<file path="src/rtl/ipf_lcu_feeder_if.sv">
// Interface for the ipf_lcu_feeder image/parameter memory reads, the pixel
// stream into the filter, and the per-LCU side information.
// master: the feeder. slave: the memories and the filter.
interface ipf_lcu_feeder_if #(
  parameter int ADDR_W = 14,
  parameter int PRM_W  = 24
);
  logic              img_rd;
  logic [ADDR_W-1:0] img_addr;
  logic [7:0]        img_data;
  logic              prm_rd;
  logic [5:0]        prm_addr;
  logic [PRM_W-1:0]  prm_data;
  logic              busy;
  logic              in_en;
  logic [7:0]        din;
  logic [1:0]        ipf_type;
  logic [4:0]        ipf_band_pos;
  logic              ipf_wo_class;
  logic [15:0]       ipf_offset;
  logic [2:0]        lcu_x;
  logic [2:0]        lcu_y;
  logic [1:0]        lcu_size;

  modport master (
    output img_rd, img_addr,
    input  img_data,
    output prm_rd, prm_addr,
    input  prm_data,
    input  busy,
    output in_en, din,
    output ipf_type, ipf_band_pos, ipf_wo_class, ipf_offset,
    output lcu_x, lcu_y, lcu_size
  );

  modport slave (
    input  img_rd, img_addr,
    output img_data,
    input  prm_rd, prm_addr,
    output prm_data,
    output busy,
    input  in_en, din,
    input  ipf_type, ipf_band_pos, ipf_wo_class, ipf_offset,
    input  lcu_x, lcu_y, lcu_size
  );
endinterface

</file>
<file path="src/rtl/ipf_lcu_feeder.sv">
// ipf_lcu_feeder: walks an IMG_W x IMG_W 8-bit image LCU by LCU (LCU raster
// order, pixel raster order inside an LCU), fetches per-LCU filter parameters
// and streams pixels into the filter with the in_en/busy handshake.
// Optional feature macro: FEEDER_STALL_CNT_EN adds a saturating stall_cnt
// output counting SEND cycles with busy=1.
module ipf_lcu_feeder #(
  parameter int IMG_W  = 128,
  parameter int ADDR_W = 14,
  parameter int PRM_W  = 24
) (
  input  logic                  clk,
  input  logic                  reset,
  input  logic                  start,
  input  logic [1:0]            cfg_lcu_size,
  ipf_lcu_feeder_if.master      bus,
  output logic                  feed_active,
  output logic                  feed_done
`ifdef FEEDER_STALL_CNT_EN
  ,
  output logic [15:0]           stall_cnt
`endif
);

  localparam int LOG_W = $clog2(IMG_W);
  localparam logic [2:0] NL16 = 3'(IMG_W / 16 - 1);
  localparam logic [2:0] NL32 = 3'(IMG_W / 32 - 1);
  localparam logic [2:0] NL64 = 3'(IMG_W / 64 - 1);

  typedef enum logic [2:0] {IDLE, PRM, PWAIT, FETCH, LOAD, SEND, DONE} state_t;

  state_t     state;
  logic [1:0] size_q;
  logic [2:0] cx, cy;
  logic [5:0] row, col;

  logic [2:0] log_s, idx_sh, n_last;
  logic [5:0] s_last, nxt_col, nxt_row;
  logic [2:0] nxt_cx, nxt_cy;
  logic       col_wrap, lcu_end, x_wrap, frame_end;

  function automatic logic [ADDR_W-1:0] pixel_addr(input logic [2:0] x, input logic [2:0] y,
                                                   input logic [5:0] r, input logic [5:0] c,
                                                   input logic [2:0] sh);
    logic [ADDR_W-1:0] y_full, x_full;
    y_full = (ADDR_W'(y) << sh) + ADDR_W'(r);
    x_full = (ADDR_W'(x) << sh) + ADDR_W'(c);
    return (y_full << LOG_W) + x_full;
  endfunction

  function automatic logic [5:0] lcu_index(input logic [2:0] x, input logic [2:0] y,
                                           input logic [2:0] sh);
    return (6'(y) << sh) + 6'(x);
  endfunction

  // Size decode and next-position arithmetic for the pixel being accepted.
  always_comb begin
    case (size_q)
      2'd1:    begin s_last = 6'd31; n_last = NL32; log_s = 3'd5; end
      2'd2:    begin s_last = 6'd63; n_last = NL64; log_s = 3'd6; end
      default: begin s_last = 6'd15; n_last = NL16; log_s = 3'd4; end
    endcase
    idx_sh    = 3'(LOG_W) - log_s;
    col_wrap  = (col == s_last);
    lcu_end   = col_wrap && (row == s_last);
    x_wrap    = (cx == n_last);
    frame_end = lcu_end && x_wrap && (cy == n_last);
    nxt_col   = col_wrap ? '0 : col + 6'd1;
    nxt_row   = lcu_end ? '0 : (col_wrap ? row + 6'd1 : row);
    nxt_cx    = lcu_end ? (x_wrap ? '0 : cx + 3'd1) : cx;
    nxt_cy    = (lcu_end && x_wrap) ? cy + 3'd1 : cy;
  end

  // Frame walker FSM; every output is registered and set on entry to the
  // state that owns it, so read strobes/addresses for the next state are
  // computed from the post-advance position.
  always_ff @(posedge clk or posedge reset) begin
    if (reset) begin
      state            <= IDLE;
      size_q           <= '0;
      cx               <= '0;
      cy               <= '0;
      row              <= '0;
      col              <= '0;
      bus.img_rd       <= 1'b0;
      bus.img_addr     <= '0;
      bus.prm_rd       <= 1'b0;
      bus.prm_addr     <= '0;
      bus.in_en        <= 1'b0;
      bus.din          <= '0;
      bus.ipf_type     <= '0;
      bus.ipf_band_pos <= '0;
      bus.ipf_wo_class <= 1'b0;
      bus.ipf_offset   <= '0;
      bus.lcu_x        <= '0;
      bus.lcu_y        <= '0;
      bus.lcu_size     <= '0;
      feed_active      <= 1'b0;
      feed_done        <= 1'b0;
`ifdef FEEDER_STALL_CNT_EN
      stall_cnt        <= '0;
`endif
    end else begin
      case (state)
        IDLE: begin
          feed_done <= 1'b0;
          if (start) begin
            size_q       <= (cfg_lcu_size == 2'd3) ? 2'd0 : cfg_lcu_size;
            cx           <= '0;
            cy           <= '0;
            row          <= '0;
            col          <= '0;
            bus.prm_rd   <= 1'b1;
            bus.prm_addr <= '0;
            feed_active  <= 1'b1;
`ifdef FEEDER_STALL_CNT_EN
            stall_cnt    <= '0;
`endif
            state        <= PRM;
          end
        end
        PRM: begin
          bus.prm_rd <= 1'b0;
          state      <= PWAIT;
        end
        PWAIT: begin
          bus.ipf_type     <= bus.prm_data[23:22];
          bus.ipf_band_pos <= bus.prm_data[21:17];
          bus.ipf_wo_class <= bus.prm_data[16];
          bus.ipf_offset   <= bus.prm_data[15:0];
          bus.lcu_x        <= cx;
          bus.lcu_y        <= cy;
          bus.lcu_size     <= size_q;
          bus.img_rd       <= 1'b1;
          bus.img_addr     <= pixel_addr(cx, cy, row, col, log_s);
          state            <= FETCH;
        end
        FETCH: begin
          bus.img_rd <= 1'b0;
          state      <= LOAD;
        end
        LOAD: begin
          bus.din   <= bus.img_data;
          bus.in_en <= 1'b1;
          state     <= SEND;
        end
        SEND: begin
          if (bus.busy) begin
`ifdef FEEDER_STALL_CNT_EN
            if (stall_cnt != '1) stall_cnt <= stall_cnt + 16'd1;
`endif
          end else begin
            bus.in_en <= 1'b0;
            col       <= nxt_col;
            row       <= nxt_row;
            cx        <= nxt_cx;
            cy        <= nxt_cy;
            if (frame_end) begin
              feed_done   <= 1'b1;
              feed_active <= 1'b0;
              state       <= DONE;
            end else if (lcu_end) begin
              bus.prm_rd   <= 1'b1;
              bus.prm_addr <= lcu_index(nxt_cx, nxt_cy, idx_sh);
              state        <= PRM;
            end else begin
              bus.img_rd   <= 1'b1;
              bus.img_addr <= pixel_addr(cx, cy, nxt_row, nxt_col, log_s);
              state        <= FETCH;
            end
          end
        end
        DONE: begin
          feed_done <= 1'b0;
          state     <= IDLE;
        end
        default: state <= IDLE;
      endcase
    end
  end

endmodule

</file>
<file path="src/flat_wrapper.sv">
// flat-port wrapper written by rule: the top's interface ports become plain ports
module ipf_lcu_feeder_flat 
#(
  parameter int IMG_W  = 128,
  parameter int ADDR_W = 14,
  parameter int PRM_W  = 24
)
  (clk, reset, start, cfg_lcu_size, feed_active, feed_done, bus_img_rd, bus_img_addr, bus_img_data, bus_prm_rd, bus_prm_addr, bus_prm_data, bus_busy, bus_in_en, bus_din, bus_ipf_type, bus_ipf_band_pos, bus_ipf_wo_class, bus_ipf_offset, bus_lcu_x, bus_lcu_y, bus_lcu_size);
  ipf_lcu_feeder_if #(.ADDR_W(ADDR_W), .PRM_W(PRM_W)) bus_i ();
  input  logic clk;
  input  logic reset;
  input  logic start;
  input  logic [1:0] cfg_lcu_size;
  output logic feed_active;
  output logic feed_done;
  output wire logic [$bits(bus_i.img_rd)-1:0] bus_img_rd;
  output wire logic [$bits(bus_i.img_addr)-1:0] bus_img_addr;
  input wire logic [$bits(bus_i.img_data)-1:0] bus_img_data;
  output wire logic [$bits(bus_i.prm_rd)-1:0] bus_prm_rd;
  output wire logic [$bits(bus_i.prm_addr)-1:0] bus_prm_addr;
  input wire logic [$bits(bus_i.prm_data)-1:0] bus_prm_data;
  input wire logic [$bits(bus_i.busy)-1:0] bus_busy;
  output wire logic [$bits(bus_i.in_en)-1:0] bus_in_en;
  output wire logic [$bits(bus_i.din)-1:0] bus_din;
  output wire logic [$bits(bus_i.ipf_type)-1:0] bus_ipf_type;
  output wire logic [$bits(bus_i.ipf_band_pos)-1:0] bus_ipf_band_pos;
  output wire logic [$bits(bus_i.ipf_wo_class)-1:0] bus_ipf_wo_class;
  output wire logic [$bits(bus_i.ipf_offset)-1:0] bus_ipf_offset;
  output wire logic [$bits(bus_i.lcu_x)-1:0] bus_lcu_x;
  output wire logic [$bits(bus_i.lcu_y)-1:0] bus_lcu_y;
  output wire logic [$bits(bus_i.lcu_size)-1:0] bus_lcu_size;
  assign bus_img_rd = bus_i.img_rd;
  assign bus_img_addr = bus_i.img_addr;
  assign bus_i.img_data = bus_img_data;
  assign bus_prm_rd = bus_i.prm_rd;
  assign bus_prm_addr = bus_i.prm_addr;
  assign bus_i.prm_data = bus_prm_data;
  assign bus_i.busy = bus_busy;
  assign bus_in_en = bus_i.in_en;
  assign bus_din = bus_i.din;
  assign bus_ipf_type = bus_i.ipf_type;
  assign bus_ipf_band_pos = bus_i.ipf_band_pos;
  assign bus_ipf_wo_class = bus_i.ipf_wo_class;
  assign bus_ipf_offset = bus_i.ipf_offset;
  assign bus_lcu_x = bus_i.lcu_x;
  assign bus_lcu_y = bus_i.lcu_y;
  assign bus_lcu_size = bus_i.lcu_size;
  ipf_lcu_feeder #(.IMG_W(IMG_W), .ADDR_W(ADDR_W), .PRM_W(PRM_W)) u_core (.clk(clk), .reset(reset), .start(start), .cfg_lcu_size(cfg_lcu_size), .bus(bus_i), .feed_active(feed_active), .feed_done(feed_done));
endmodule
</file>
<file path="config.mk">
export PLATFORM = asap7
export DESIGN_NAME = ipf_lcu_feeder_flat
export DESIGN_NICKNAME = d
export VERILOG_FILES = /design/src/rtl/ipf_lcu_feeder_if.sv /design/src/rtl/ipf_lcu_feeder.sv /design/src/flat_wrapper.sv
export SDC_FILE = /design/constraint.sdc
export NUM_CORES = 1
export LEC_CHECK = 0
export ABC_AREA = 1
export BUFFER_PORTS_ARGS = -buffer_cell BUFx3_ASAP7_75t_R
export CAP_MARGIN = 10
export CORE_UTILIZATION = 34
export CORNER = BC
export CTS_BUF_LIST = BUFx16f_ASAP7_75t_R
export DETAILED_ROUTE_END_ITERATION = 10
export SYNTH_ARGS = -nofsm -noshare
export SYNTH_HDL_FRONTEND = slang
export SYNTH_SLANG_ARGS = --single-unit
</file>
<file path="constraint.sdc">
# times in ps, capacitances in fF
create_clock -name clk -period 591 [get_ports clk]
set_input_delay 59.1 -clock clk [delete_from_list [all_inputs] [get_ports clk]]
set_output_delay 59.1 -clock clk [all_outputs]
set_load 0.5 [all_outputs]
</file>
Yosys cells after proc, flatten, opt, wreduce, memory -nomap -nowiden
Cells that the tools add are included.
- register bits after elaboration: 88
- bits of input ports: 38
- output and inout port bits: 65
- logic and storage cells: 126
- reductions and logical operators: 21
- shift-type cells: 3
- add/subtract/negate cells: 12
- muxes and demuxes: 50
- equal/unequal tests: 19
- operators by type and width (kind ; number):
    $mux 6 ; 9
    $pmux 6 s2 ; 4
    $mux 14 ; 3
    $add 14x14->14 ; 2
    $add 14x6->14 ; 2
    $pmux 14 s2 ; 1
    $mux 3 ; 9
    $pmux 3 s2 ; 3
    $pmux 3 s6 ; 1
    $add 7x6->7 ; 2
    $shl 3x3->14 ; 1
    $add 6x1->6 const B ; 2
    $eq 6x6->1 ; 2
    $mux 1 ; 12
    $reduce_and 4->1 ; 3
    $reduce_and 5->1 ; 2
    $eq 3x3->1 const B ; 3
    $ne 2x2->1 const B ; 4
    $reduce_bool 2->1 ; 4
    $shl 3x3->7 ; 1
    $add 3x1->3 const B ; 2
    $add 6x3->6 ; 1
    $eq 3x2->1 const B ; 2
    $eq 3x3->1 ; 2
    other kinds (16) ; 28

Logic depth before layout (Yosys ltp)
Gate-level depths: netlist of run 1.
- depth in word-level cells: 12
- mapped depth: 18
- mapped depth without buffers: 16

Least setup slack after synthesis of run 1
OpenSTA, ideal clock, no wires.
- path type: flip-flop to flip-flop
- start point: register u_core.size_q[1]
- end point: register, netlist name u_core.bus.img_addr[13]
- library setup time: 15.0 ps
- data arrival time: 352.4 ps
- required time: 576.0 ps
- slack: 223.6 ps
- clock period less this slack: 367.4 ps
- cell stages (with the launch flop): 18
- path through: DFFASRHQNx1 -> XOR2x1 -> BUFx6f -> INVx1 -> AO22x1 -> FAx1 -> INVx1 -> AND2x2 -> MAJx2 -> FAx1 -> NOR2x1 -> AND2x2 -> AND2x2 -> AND2x2 -> XOR2x2 -> OA21x2 -> OAI21x1 -> NAND2x1
- word-level cells in the longest chain between the ends: 11
- elaborated cells on any way between the ends: 30
- those cells by class: 6 x add/sub; 8 x eq/ne; 2 x shift; 10 x mux; 4 x reduce/logical
- ends and longest elaborated chain (item ; line ; source):
    start: declaration ; ipf_lcu_feeder.sv:32 ; logic [1:0] size_q;
    start signal: assignment ; ipf_lcu_feeder.sv:107 ; size_q <= (cfg_lcu_size == 2'd3) ? 2'd0 : cfg_lcu_size;
    $eq 2x2->1 or $eq 2x1->1 (tied branches) ; ipf_lcu_feeder.sv:57 ; case (size_q)
    $pmux 6 s2 ; ipf_lcu_feeder.sv:57 ;
    $eq 6x6->1, on equally long branches ; ipf_lcu_feeder.sv:63, ipf_lcu_feeder.sv:64 ;
    $mux 6 or $logic_and 1x1->1 (tied branches) ; ipf_lcu_feeder.sv:68, ipf_lcu_feeder.sv:64 ;
    $mux 6 ; ipf_lcu_feeder.sv:68 ; nxt_row = lcu_end ? '0 : (col_wrap ? row + 6'd1 : row);
    $add 7x6->7 ; ipf_lcu_feeder.sv:45 ; y_full = (ADDR_W'(y) << sh) + ADDR_W'(r);
    $add 14x14->14 ; ipf_lcu_feeder.sv:47 ; return (y_full << LOG_W) + x_full;
    $mux 14 ; ipf_lcu_feeder.sv:161 ; end else if (lcu_end) begin
    $mux 14 ; ipf_lcu_feeder.sv:157 ; if (frame_end) begin
    $mux 14 ; ipf_lcu_feeder.sv:147 ; if (bus.busy) begin
    $pmux 14 s2 ; ipf_lcu_feeder.sv:103 ; case (state)
Several ways; a longest one is shown, not always the timed one. The select of a mux whose other input is x is not followed.
A chain may end at the register's enable or synchronous reset.

Worst setup path in the final report of run 1
- start point: register u_core.size_q[0]
- end point: register, netlist name u_core.bus.img_addr[13]
- word-level cells in the longest chain between the ends: 11
- elaborated cells on any way between the ends: 30
- those cells by class: 6 x add/sub; 8 x eq/ne; 2 x shift; 10 x mux; 4 x reduce/logical
- ends and longest elaborated chain (item ; line):
    $eq 2x2->1 or $eq 2x1->1 (tied branches) ; ipf_lcu_feeder.sv:57
    $pmux 6 s2 ; ipf_lcu_feeder.sv:57
    $eq 6x6->1, on equally long branches ; ipf_lcu_feeder.sv:63, ipf_lcu_feeder.sv:64
    $mux 6 or $logic_and 1x1->1 (tied branches) ; ipf_lcu_feeder.sv:68, ipf_lcu_feeder.sv:64
    $mux 6 ; ipf_lcu_feeder.sv:68
    $add 7x6->7 ; ipf_lcu_feeder.sv:45
    $add 14x14->14 ; ipf_lcu_feeder.sv:47
    $mux 14 ; ipf_lcu_feeder.sv:161
    $mux 14 ; ipf_lcu_feeder.sv:157
    $mux 14 ; ipf_lcu_feeder.sv:147
    $pmux 14 s2 ; ipf_lcu_feeder.sv:103
Several ways; a longest one is shown, not always the timed one. The select of a mux whose other input is x is not followed.

==> impl_metrics.ini, run 1 <==
[floorplan]
die_area_um2 = 301.5
die_height_um = 17.37
rows = 56
coreArea_um2 = 231.9
start_util = 0.3462
die_w_um = 17.37
ios = 103

[setup_path]
path_max_fanout = 11
critPathKind = flop to flop
r2r-end = u_core.bus.img_addr[13]
timing.rr.start = u_core.size_q[0]
crit_required_ps = 614
startpoint_type = flop
rr_worst_depth = 16
crit_arrival_ps = 437
rrSetupSlack_ps = 177
critPathCaptureType = flop

[power_and_ir_drop]
cellLeakagePower_nw = 53.00
power.switching_uw = 375.0
switching_share = 0.3719
power_density_nw_per_um2 = 10200
p_comb_frac = 0.448
power.internal_uw = 633.2
seqPwrFrac = 0.302
p_clk_frac = 0.251
ir_drop_v = 0.002798

[detailed_routing]
wl_per_cell_um = 1.885
vias = 5704
m3_length_um = 799
routed_via_density = 6.296
drt_pass1_iterations = 4
wl_m4_um = 109
route.detailed.drc = 0
final_antenna_net_count = 0
drt-m2-wl_um = 720
wirelength_mm = 1.708
drt-initial-drc-count = 124

[logic_synthesis]
yosys.area.top_type = DFFASRHQNx1
synth_area_leaders = DFFASRHQNx1 42%, AO21x1 9.2%, INVx1 6.7%
yosys_warnings = 1
synth-seq-cells = 88
syn_area_um2 = 80.28
synthArstFlopShare = 1.000
synthFlopType = DFFASRHQNx1
post-synth-top-area-fraction = 0.4155
synth_cells = 608
yosysSeqAreaShare = 0.4155
postSynthAreaPerCell_um2 = 0.1320
ys_types = 37

[timing]
rsz0062_at_grt = false
setup_viol = 0
clock_skew_ps = 3.882
tns_ps = 0
period_share = 0.7003
fmaxAchievable_mhz = 2416
worst_slack_ps = 177.1
worst_pin_slew_ps = 143.8
slew_violations = 0
relSlewSlack = 0.5506
hold_viol = 0
layout_min_cycle_time_ps = 413.9

[worst_hold_path]
hold_depth = 2
worstHoldEndpoint = u_core.state[0]
hp-class = input pin to flop
hold_path.startpoint = bus_busy

[placed_design]
dpl.hpwl_mm = 1.288
gp_congestion = 0.5415
dp_slack_ps = 179.5
port_buffers = 102

[cells_and_area]
layout_commonest_cell = INVx1
multiInputGateArea_um2 = 39.40
seq_area_um2 = 33.36
layout-drive-gt1-share = 0.2557
nets = 832
n_antenna_cell = 0
n_fill_cell = 1257
final_cell_mix = 123 x INVx1, 105 x BUFx3, 88 x DFFASRHQNx1, 88 x TIEHIx1, 84 x AO21x1
area_delta_synth_final_pct = 23.18

[clocking]
clk_pin_slew_ps = 10
htree_levels = 3
cts-hold-fix-buffers = 0
ctsResizeCount = 0
clock_latency_ps = 39
post-cts-setup-buffers = 0
cts_tree = built
cts_max_path_buffers = 2
cts_buffers = 9
cts_root_buf = BUFx16f
cts.sinks = 88

[grt]
grt-ovfl-total = 0
grt_pass1_vias = 5329
grt_pass1_wl_mm = 2.706
grt_start_max_net_pins = 50
track_usage = 0.07040

[flow_run]
drv_cap = 0

[status]
status = finished clean
Yosys cell counts, types with 3 or more instances:
cell / count
AO22x1: 8
MAJx2: 3
XOR2x2: 26
AND2x2: 15
BUFx2: 19
NAND2x2: 6
XOR2x1: 4
OA21x2: 12
OAI21x1: 19
AOI21x1: 14
FAx1: 5
XNOR2x2: 7
DFFASRHQNx1: 88
NOR3x1: 3
AO32x1: 9
NAND3x1: 7
NAND2x1: 29
AND3x1: 50
INVx1: 123
AO21x1: 84
NOR2x1: 50
NOR2x2: 4
OAI22x1: 3
BUFx6f: 3
area by class of cell:
cell class / instances / area share
multi-input combinational: 370 / 0.3984
sequential: 88 / 0.3374
timing repair buffer: 106 / 0.09555
inverter: 126 / 0.05647
tie: 88 / 0.03893
tap: 112 / 0.03303
clock buffer: 9 / 0.02919
clock inverter: 7 / 0.01106
per-layer routing:
metal  up-vias  part of all wire  track usage
M2        3176              0.42       0.1655
M3         267              0.47       0.1359
M7           -                 0            0
M5           2             0.046      0.02859
M4          70             0.064      0.01596
M1        2189                 -            -
M6           0                 0            0
flip-flops by register name, indices dropped and copies added, names as in the netlist, 5 cells and up:
register and count:
u_core.bus.prm_addr 6, u_core.row 6, u_core.bus.ipf_band_pos 5, u_core.bus.ipf_offset 16, u_core.bus.din 8, u_core.bus.img_addr 14, u_core.col 6
worst max path at each step:
stage / startpoint / endpoint / slack, ps / depth (start not counted)
final: u_core.size_q[0] / u_core.bus.img_addr[13] / 177 / 16
after global routing: u_core.size_q[0] / u_core.bus.img_addr[13] / 159 / 16
after CTS: u_core.size_q[0] / u_core.bus.img_addr[13] / 177 / 16
after detailed placement: u_core.size_q[0] / u_core.bus.img_addr[13] / 179 / 16
after global placement: u_core.size_q[0] / u_core.bus.img_addr[9] / 179 / 11
after floorplan: u_core.size_q[1] / u_core.bus.img_addr[13] / 224 / 17
metrics by stage:
| stage | util | hold slack, ps | power [mW] | instances | instance area [µm²] |
|---|---|---|---|---|---|
| 3_3_place_gp | 0.4081 | 40.07 | 0.7546 | 889 | 94.64 |
| 3_5_place_dp | 0.4093 | 39.67 | 0.7632 | 890 | 94.90 |
| 6_report | 0.4264 | 34.73 | 1.008 | 906 | 98.88 |
| 2_1_floorplan | - | 37.87 | 0.6551 | 695 | 84.08 |
| 4_1_cts | 0.4264 | 31.99 | 1.017 | 906 | 98.88 |
| 5_1_grt | 0.4264 | 33.90 | 1.048 | 906 | 98.88 |
power by group through the flow:
stage          Combinational [mW]  Clock, mW  Sequential [mW]
3_5_place_dp                0.455          0            0.308
6_report                    0.451      0.253            0.304
4_1_cts                     0.456      0.256            0.305
5_1_grt                     0.477      0.263            0.308
3_3_place_gp                0.447          0            0.307
2_1_floorplan               0.348          0            0.307
cell families (layout without fill, tap and decap cells):
logic type / count (synthesis) / after routing / synth area share
other: 1 / 88 / 0.0005449
flip-flops: 88 / 88 / 0.4155
buffers and inverters: 149 / 248 / 0.09317
AO/OA/AOI/OAI: 154 / 154 / 0.1942
adder cells (fa/ha/maj): 8 / 8 / 0.01762
AND/OR/NAND/NOR: 170 / 170 / 0.2021
XOR/XNOR: 38 / 38 / 0.07683
critical path, cell delays in order, from the launching register on:
cell	delay (ps)
DFFASRHQNx1	64
XOR2x1	54
INVx1	22
AO22x1	39
FAx1	25
INVx1	9
AND2x2	16
MAJx2	20
FAx1	23
NOR2x1	16
AND2x2	21
AND2x2	16
AND2x2	14
XOR2x2	23
OA21x2	16
OAI21x1	9
NAND2x1	8
No activity file was read; power rests on OpenSTA's default activity.
==> run 2, diff against run 1 <==
--- a/config.mk
+++ b/config.mk
@@ -5,7 +5,7 @@
 export SDC_FILE = /design/constraint.sdc
 export NUM_CORES = 1
 export LEC_CHECK = 0
-export ABC_AREA = 1
+export ABC_AREA = 0
 export BUFFER_PORTS_ARGS = -buffer_cell BUFx3_ASAP7_75t_R
 export CAP_MARGIN = 10
 export CORE_UTILIZATION = 34
==> constraint.sdc (replaced) <==
# times in ps, capacitances in fF
create_clock -name clk -period 420 [get_ports clk]
set_input_delay 42 -clock clk [delete_from_list [all_inputs] [get_ports clk]]
set_output_delay 42 -clock clk [all_outputs]
set_load 0.5 [all_outputs]
==> impl_metrics.ini, run 2 <==
[grt]
m4_usage = 0.01735
grt_use_m2 = 0.1783
grt_pass1_wl_mm = 3.036
use_m3 = 0.1446
grt-ovfl-total = 0
busiest_layer = M2
grt_start_max_net_pins = 54
grt_pass1_vias = 5762
track_usage = 0.07298

[detailed_routing]
wl_per_cell_um = 2.057
wirelength_mm = 1.950
drt_pass1_iterations = 4
routed_via_density = 6.836
vias = 6481
final_antenna_net_count = 0
route.detailed.drc = 0
drt-initial-drc-count = 130

[logic_synthesis]
synthArstFlopShare = 1.000
ys_types = 42
synth_common_cells = 98 x INVx1, 88 x DFFASRHQNx1, 59 x OA21x2
yosysSeqAreaShare = 0.3866
post-synth-top-area-fraction = 0.3866
yosysMostFrequentCell = INVx1
yosys_warnings = 1
synthFlopType = DFFASRHQNx1
postSynthAreaPerCell_um2 = 0.1315
syn_area_um2 = 86.28
synth-seq-cells = 88
synth_area_leaders = DFFASRHQNx1 39%, OA21x2 7.0%, AO21x1 5.0%
yosys.area.top_type = DFFASRHQNx1
synth_cells = 656

[setup_path]
crit_arrival_ps = 429
startpoint_type = flop
crit_path_end = u_core.bus.img_addr[13]
critPathCaptureType = flop
r2r-end = u_core.bus.img_addr[13]
timing.rr.start = u_core.size_q[0]
path_max_fanout = 11
cp-startpoint = u_core.size_q[0]
rrSetupSlack_ps = 23
rr_worst_depth = 12
crit_required_ps = 452
critPathKind = flop to flop

[flow_run]
drv_cap = 0

[floorplan]
start_util = 0.3471
die_w_um = 17.93
rows = 58
die_height_um = 17.93
coreArea_um2 = 248.6
die_area_um2 = 321.5
ios = 103

[timing]
tns_ps = 0
worst_pin_slew_ps = 184.8
slew_violations = 0
hold_ws_ps = 15.70
worst_slack_ps = 23.26
fmaxAchievable_mhz = 2521
period_share = 0.9446
layout_min_cycle_time_ps = 396.7
hold_viol = 0
rsz0062_at_grt = false
setup_viol = 0
relSlewSlack = 0.4225
clock_skew_ps = 4.201

[clocking]
htree_levels = 3
ctsResizeCount = 0
cts_tree = built
clk_pin_slew_ps = 11
cts_max_path_buffers = 2
cts_buffers = 9
cts.sinks = 88
clock_latency_ps = 40
cts_root_buf = BUFx16f
post-cts-setup-buffers = 0
cts-hold-fix-buffers = 0

[placed_design]
gp_congestion = 0.5810
dp_slack_ps = 28.92
dpl.hpwl_mm = 1.407
port_buffers = 102
placed_area_um2 = 100.4

[cells_and_area]
largest_register_ffs = 16
layout-drive-gt1-share = 0.3738
layout_commonest_cell = BUFx3
final_cell_mix = 117 x BUFx3, 97 x INVx1, 88 x DFFASRHQNx1, 88 x TIEHIx1, 59 x OA21x2
finish.instance_area_um2 = 104.4
top_register = u_core.bus.ipf_offset
nets = 870
area_delta_synth_final_pct = 20.95
n_antenna_cell = 0
top_regs = u_core.bus.ipf_offset: 16 flops, u_core.bus.img_addr: 14 flops, u_core.bus.din: 8 flops

[power_and_ir_drop]
cellLeakagePower_nw = 59.02
total_power_mw = 1.830
ir_drop_v = 0.005835
power_density_nw_per_um2 = 17530

[worst_hold_path]
hp-class = input pin to flop

[status]
status = finished clean
-- run 2: how the worst min path moves through the flow --
stage / from / endpoint / slack (ps) / depth (start not counted)
2_1_floorplan: u_core.bus.img_addr[4] / u_core.bus.img_addr[4] / 37 / 1
4_1_cts: bus_img_data[7] / u_core.bus.din[7] / 15 / 2
5_1_grt: bus_img_data[7] / u_core.bus.din[7] / 14 / 2
6_report: bus_img_data[7] / u_core.bus.din[7] / 16 / 2
3_3_place_gp: u_core.bus.img_addr[4] / u_core.bus.img_addr[4] / 39 / 1
3_5_place_dp: u_core.bus.img_addr[4] / u_core.bus.img_addr[4] / 39 / 1
-- run 2: final cells by class --
cell class                      count  area (µm²)
Fill cell                        1268       144.3
Tie cell                           88       3.849
Clock buffer                        9       2.887
Sequential cell                    88       33.36
Timing Repair Buffer              118       10.38
Clock inverter                      7       1.079
Multi-Input combinational cell    423       45.07
Tap cell                          116       3.383
Inverter                           99       4.359
-- run 2: through the flow --
step                      utilization  cells
after global placement         0.4038    932
after global routing           0.4198    948
after CTS                      0.4198    948
final                          0.4198    948
after detailed placement       0.4038    932
after floorplan                     -    743
-- run 2: logic make-up after synthesis --
family	Yosys count	synth area share
other	1	0.0005069
xor gates and xnor gates	30	0.05610
AOI/OAI and AO/OA	181	0.2323
buffers and inverters	144	0.09057
and+or+nand+nor	204	0.2175
DFF	88	0.3866
adders and majority gates	8	0.01639
-- run 2: routing by layer --
metal  vias to the layer above  share of wire  wire length (µm)
M7                           -              0                 0
M6                           0              0                 0
M5                           0          0.026                51
M4                          62          0.079               154
M3                         358           0.49               954
M2                        3633           0.40               789
M1                        2428              -                 -
-- run 2: where the power goes --
part           leakage [nW]  internal, mW  switching [mW]
logic                  45.6         0.503           0.424
clock network          3.44         0.206           0.148
registers              10.0         0.460          0.0889
-- run 2: critical path, cell delays in order (launching register included) --
cell         delay (ps)
DFFASRHQNx1          68
INVx1                43
OA211x2              45
AO21x1               25
NOR2x1               16
MAJx2                21
FAx1                 20
OR3x1                30
OR4x1                28
XNOR2x2              22
XNOR2x2              24
OR3x1                19
OA211x2              25
==> run 3, diff against run 2 <==
--- a/config.mk
+++ b/config.mk
@@ -5,7 +5,7 @@
 export SDC_FILE = /design/constraint.sdc
 export NUM_CORES = 1
 export LEC_CHECK = 0
-export ABC_AREA = 0
+export ABC_AREA = 1
 export BUFFER_PORTS_ARGS = -buffer_cell BUFx3_ASAP7_75t_R
 export CAP_MARGIN = 10
 export CORE_UTILIZATION = 34
==> impl_metrics.ini, run 3 (synthesized netlist as in run 1, its figures left out) <==
[status]
status = finished clean

[power_and_ir_drop]
power_density_nw_per_um2 = 14330
ir_drop_v = 0.005044
cellLeakagePower_nw = 53.33
total_power_mw = 1.420

[detailed_routing]
wirelength_mm = 1.690
routed_via_density = 6.273
vias = 5721
drt-m2-wl_um = 718
drt-initial-drc-count = 144
wl_m4_um = 115
route.detailed.drc = 0
wl_per_cell_um = 1.853
final_antenna_net_count = 0
drt_pass1_iterations = 3
m3_length_um = 773

[grt]
grt-ovfl-total = 0
grt_start_max_net_pins = 61
grt_pass1_vias = 5216
grt_pass1_wl_mm = 2.676
track_usage = 0.06869

[cells_and_area]
top_register = u_core.bus.ipf_offset
layout-drive-gt1-share = 0.2613
layout_commonest_cell = INVx1
area_delta_synth_final_pct = 23.39
finish.instance_area_um2 = 99.06
n_antenna_cell = 0
final_cell_mix = 123 x INVx1, 111 x BUFx3, 88 x DFFASRHQNx1, 88 x TIEHIx1, 84 x AO21x1
largest_register_ffs = 16
nets = 838
top_regs = u_core.bus.ipf_offset: 16 flops, u_core.bus.img_addr: 14 flops, u_core.bus.din: 8 flops
stdcell_count = 912

[setup_path]
timing.rr.start = u_core.size_q[1]
path_max_fanout = 10
rr_worst_depth = 17
rrSetupSlack_ps = 46
crit_arrival_ps = 396
cp-startpoint = u_core.size_q[1]
critPathCaptureType = flop
startpoint_type = flop
crit_required_ps = 443
r2r-end = u_core.bus.img_addr[13]
critPathKind = flop to flop

[clocking]
clk_pin_slew_ps = 10
cts_buffers = 9
clock_latency_ps = 40
cts_tree = built
cts-hold-fix-buffers = 0
cts.sinks = 88
htree_levels = 3
cts_max_path_buffers = 2
ctsResizeCount = 0
cts_root_buf = BUFx16f
post-cts-setup-buffers = 0

[floorplan]
coreArea_um2 = 231.9
ios = 103
start_util = 0.3462
die_height_um = 17.37
die_w_um = 17.37
die_area_um2 = 301.5
rows = 56

[timing]
rsz0062_at_grt = false
relSlewSlack = 0.5705
clock_skew_ps = 4.974
period_share = 0.8898
fmaxAchievable_mhz = 2676
hold_ws_ps = 18.75
slew_violations = 0
setup_viol = 0
tns_ps = 0
worst_pin_slew_ps = 137.4
hold_viol = 0
layout_min_cycle_time_ps = 373.7

[worst_hold_path]
worstHoldEndpoint = u_core.state[0]
hold_path.startpoint = bus_busy
hold_depth = 2
hp-class = input pin to flop

[placed_design]
dpl.hpwl_mm = 1.262
placed_area_um2 = 95.31
gp_congestion = 0.5552
dp_cells = 896
port_buffers = 102

[flow_run]
drv_cap = 0
-- run 3: cell count changes in the layout (fill, tap and decap cells not counted), sizes merged, moves of 7 or more --
| cell | delta |
|---|---|
| OR4 | -13 |
| NOR2 | +37 |
| XNOR2 | -13 |
| OA21 | -47 |
| AND3 | +28 |
| OR3 | -30 |
| OR2 | -39 |
| XOR2 | +21 |
| OA211 | -17 |
| INV | +28 |
| AOI21 | +8 |
| AO21 | +36 |
| AND4 | -7 |
-- run 3: critical path, cell delays in order, from the launching register on --
cell	delay, ps
DFFASRHQNx1	60
XOR2x1	23
BUFx3	26
NOR2x1	16
AND2x2	21
FAx1	19
INVx1	8
AND2x2	16
MAJx2	20
FAx1	23
NOR2x1	16
AND2x2	20
AND2x2	16
AND2x2	15
XOR2x2	23
OA21x2	16
OAI21x1	9
NAND2x1	9
-- run 3: area by class of cell --
| class | count | area (µm²) |
|---|---|---|
| inverter | 126 | 5.584 |
| multi-input combinational | 370 | 39.40 |
| clock inverter | 7 | 0.8602 |
| sequential | 88 | 33.36 |
| fill | 1250 | 132.8 |
| timing repair buffer | 112 | 9.856 |
| clock buffer | 9 | 2.887 |
| tie | 88 | 3.849 |
| tap | 112 | 3.266 |
-- run 3: per-stage QoR --
stage / util / worst slack [ps]
final: 0.4272 / 46.30
after global routing: 0.4272 / 32.45
after CTS: 0.4272 / 44.41
after detailed placement: 0.4110 / 48.08
after global placement: 0.4110 / 51.24
after floorplan: - / 52.60
-- run 3: how the worst max path moves through the flow --
stage / slack [ps] / endpoint
3_3_place_gp: 51 / u_core.bus.img_addr[13]
4_1_cts: 44 / u_core.bus.img_addr[13]
3_5_place_dp: 48 / u_core.bus.img_addr[13]
2_1_floorplan: 53 / u_core.bus.img_addr[13]
6_report: 46 / u_core.bus.img_addr[13]
5_1_grt: 32 / u_core.bus.prm_addr[5]
-- run 3: report_power, final --
group / internal [mW] / switching (mW) / total, mW
Clock: 0.206 / 0.148 / 0.354
Sequential: 0.385 / 0.0396 / 0.425
Combinational: 0.303 / 0.338 / 0.641
-- run 3: per-layer routing --
layer  part of all wire  vias to the layer above  global-route usage
M5                0.049                        0             0.02685
M7                    0                        -                   0
M6                    0                        0                   0
M3                 0.46                      270              0.1293
M1                    -                     2205                   -
M2                 0.42                     3170              0.1684
M4                0.068                       76             0.01349
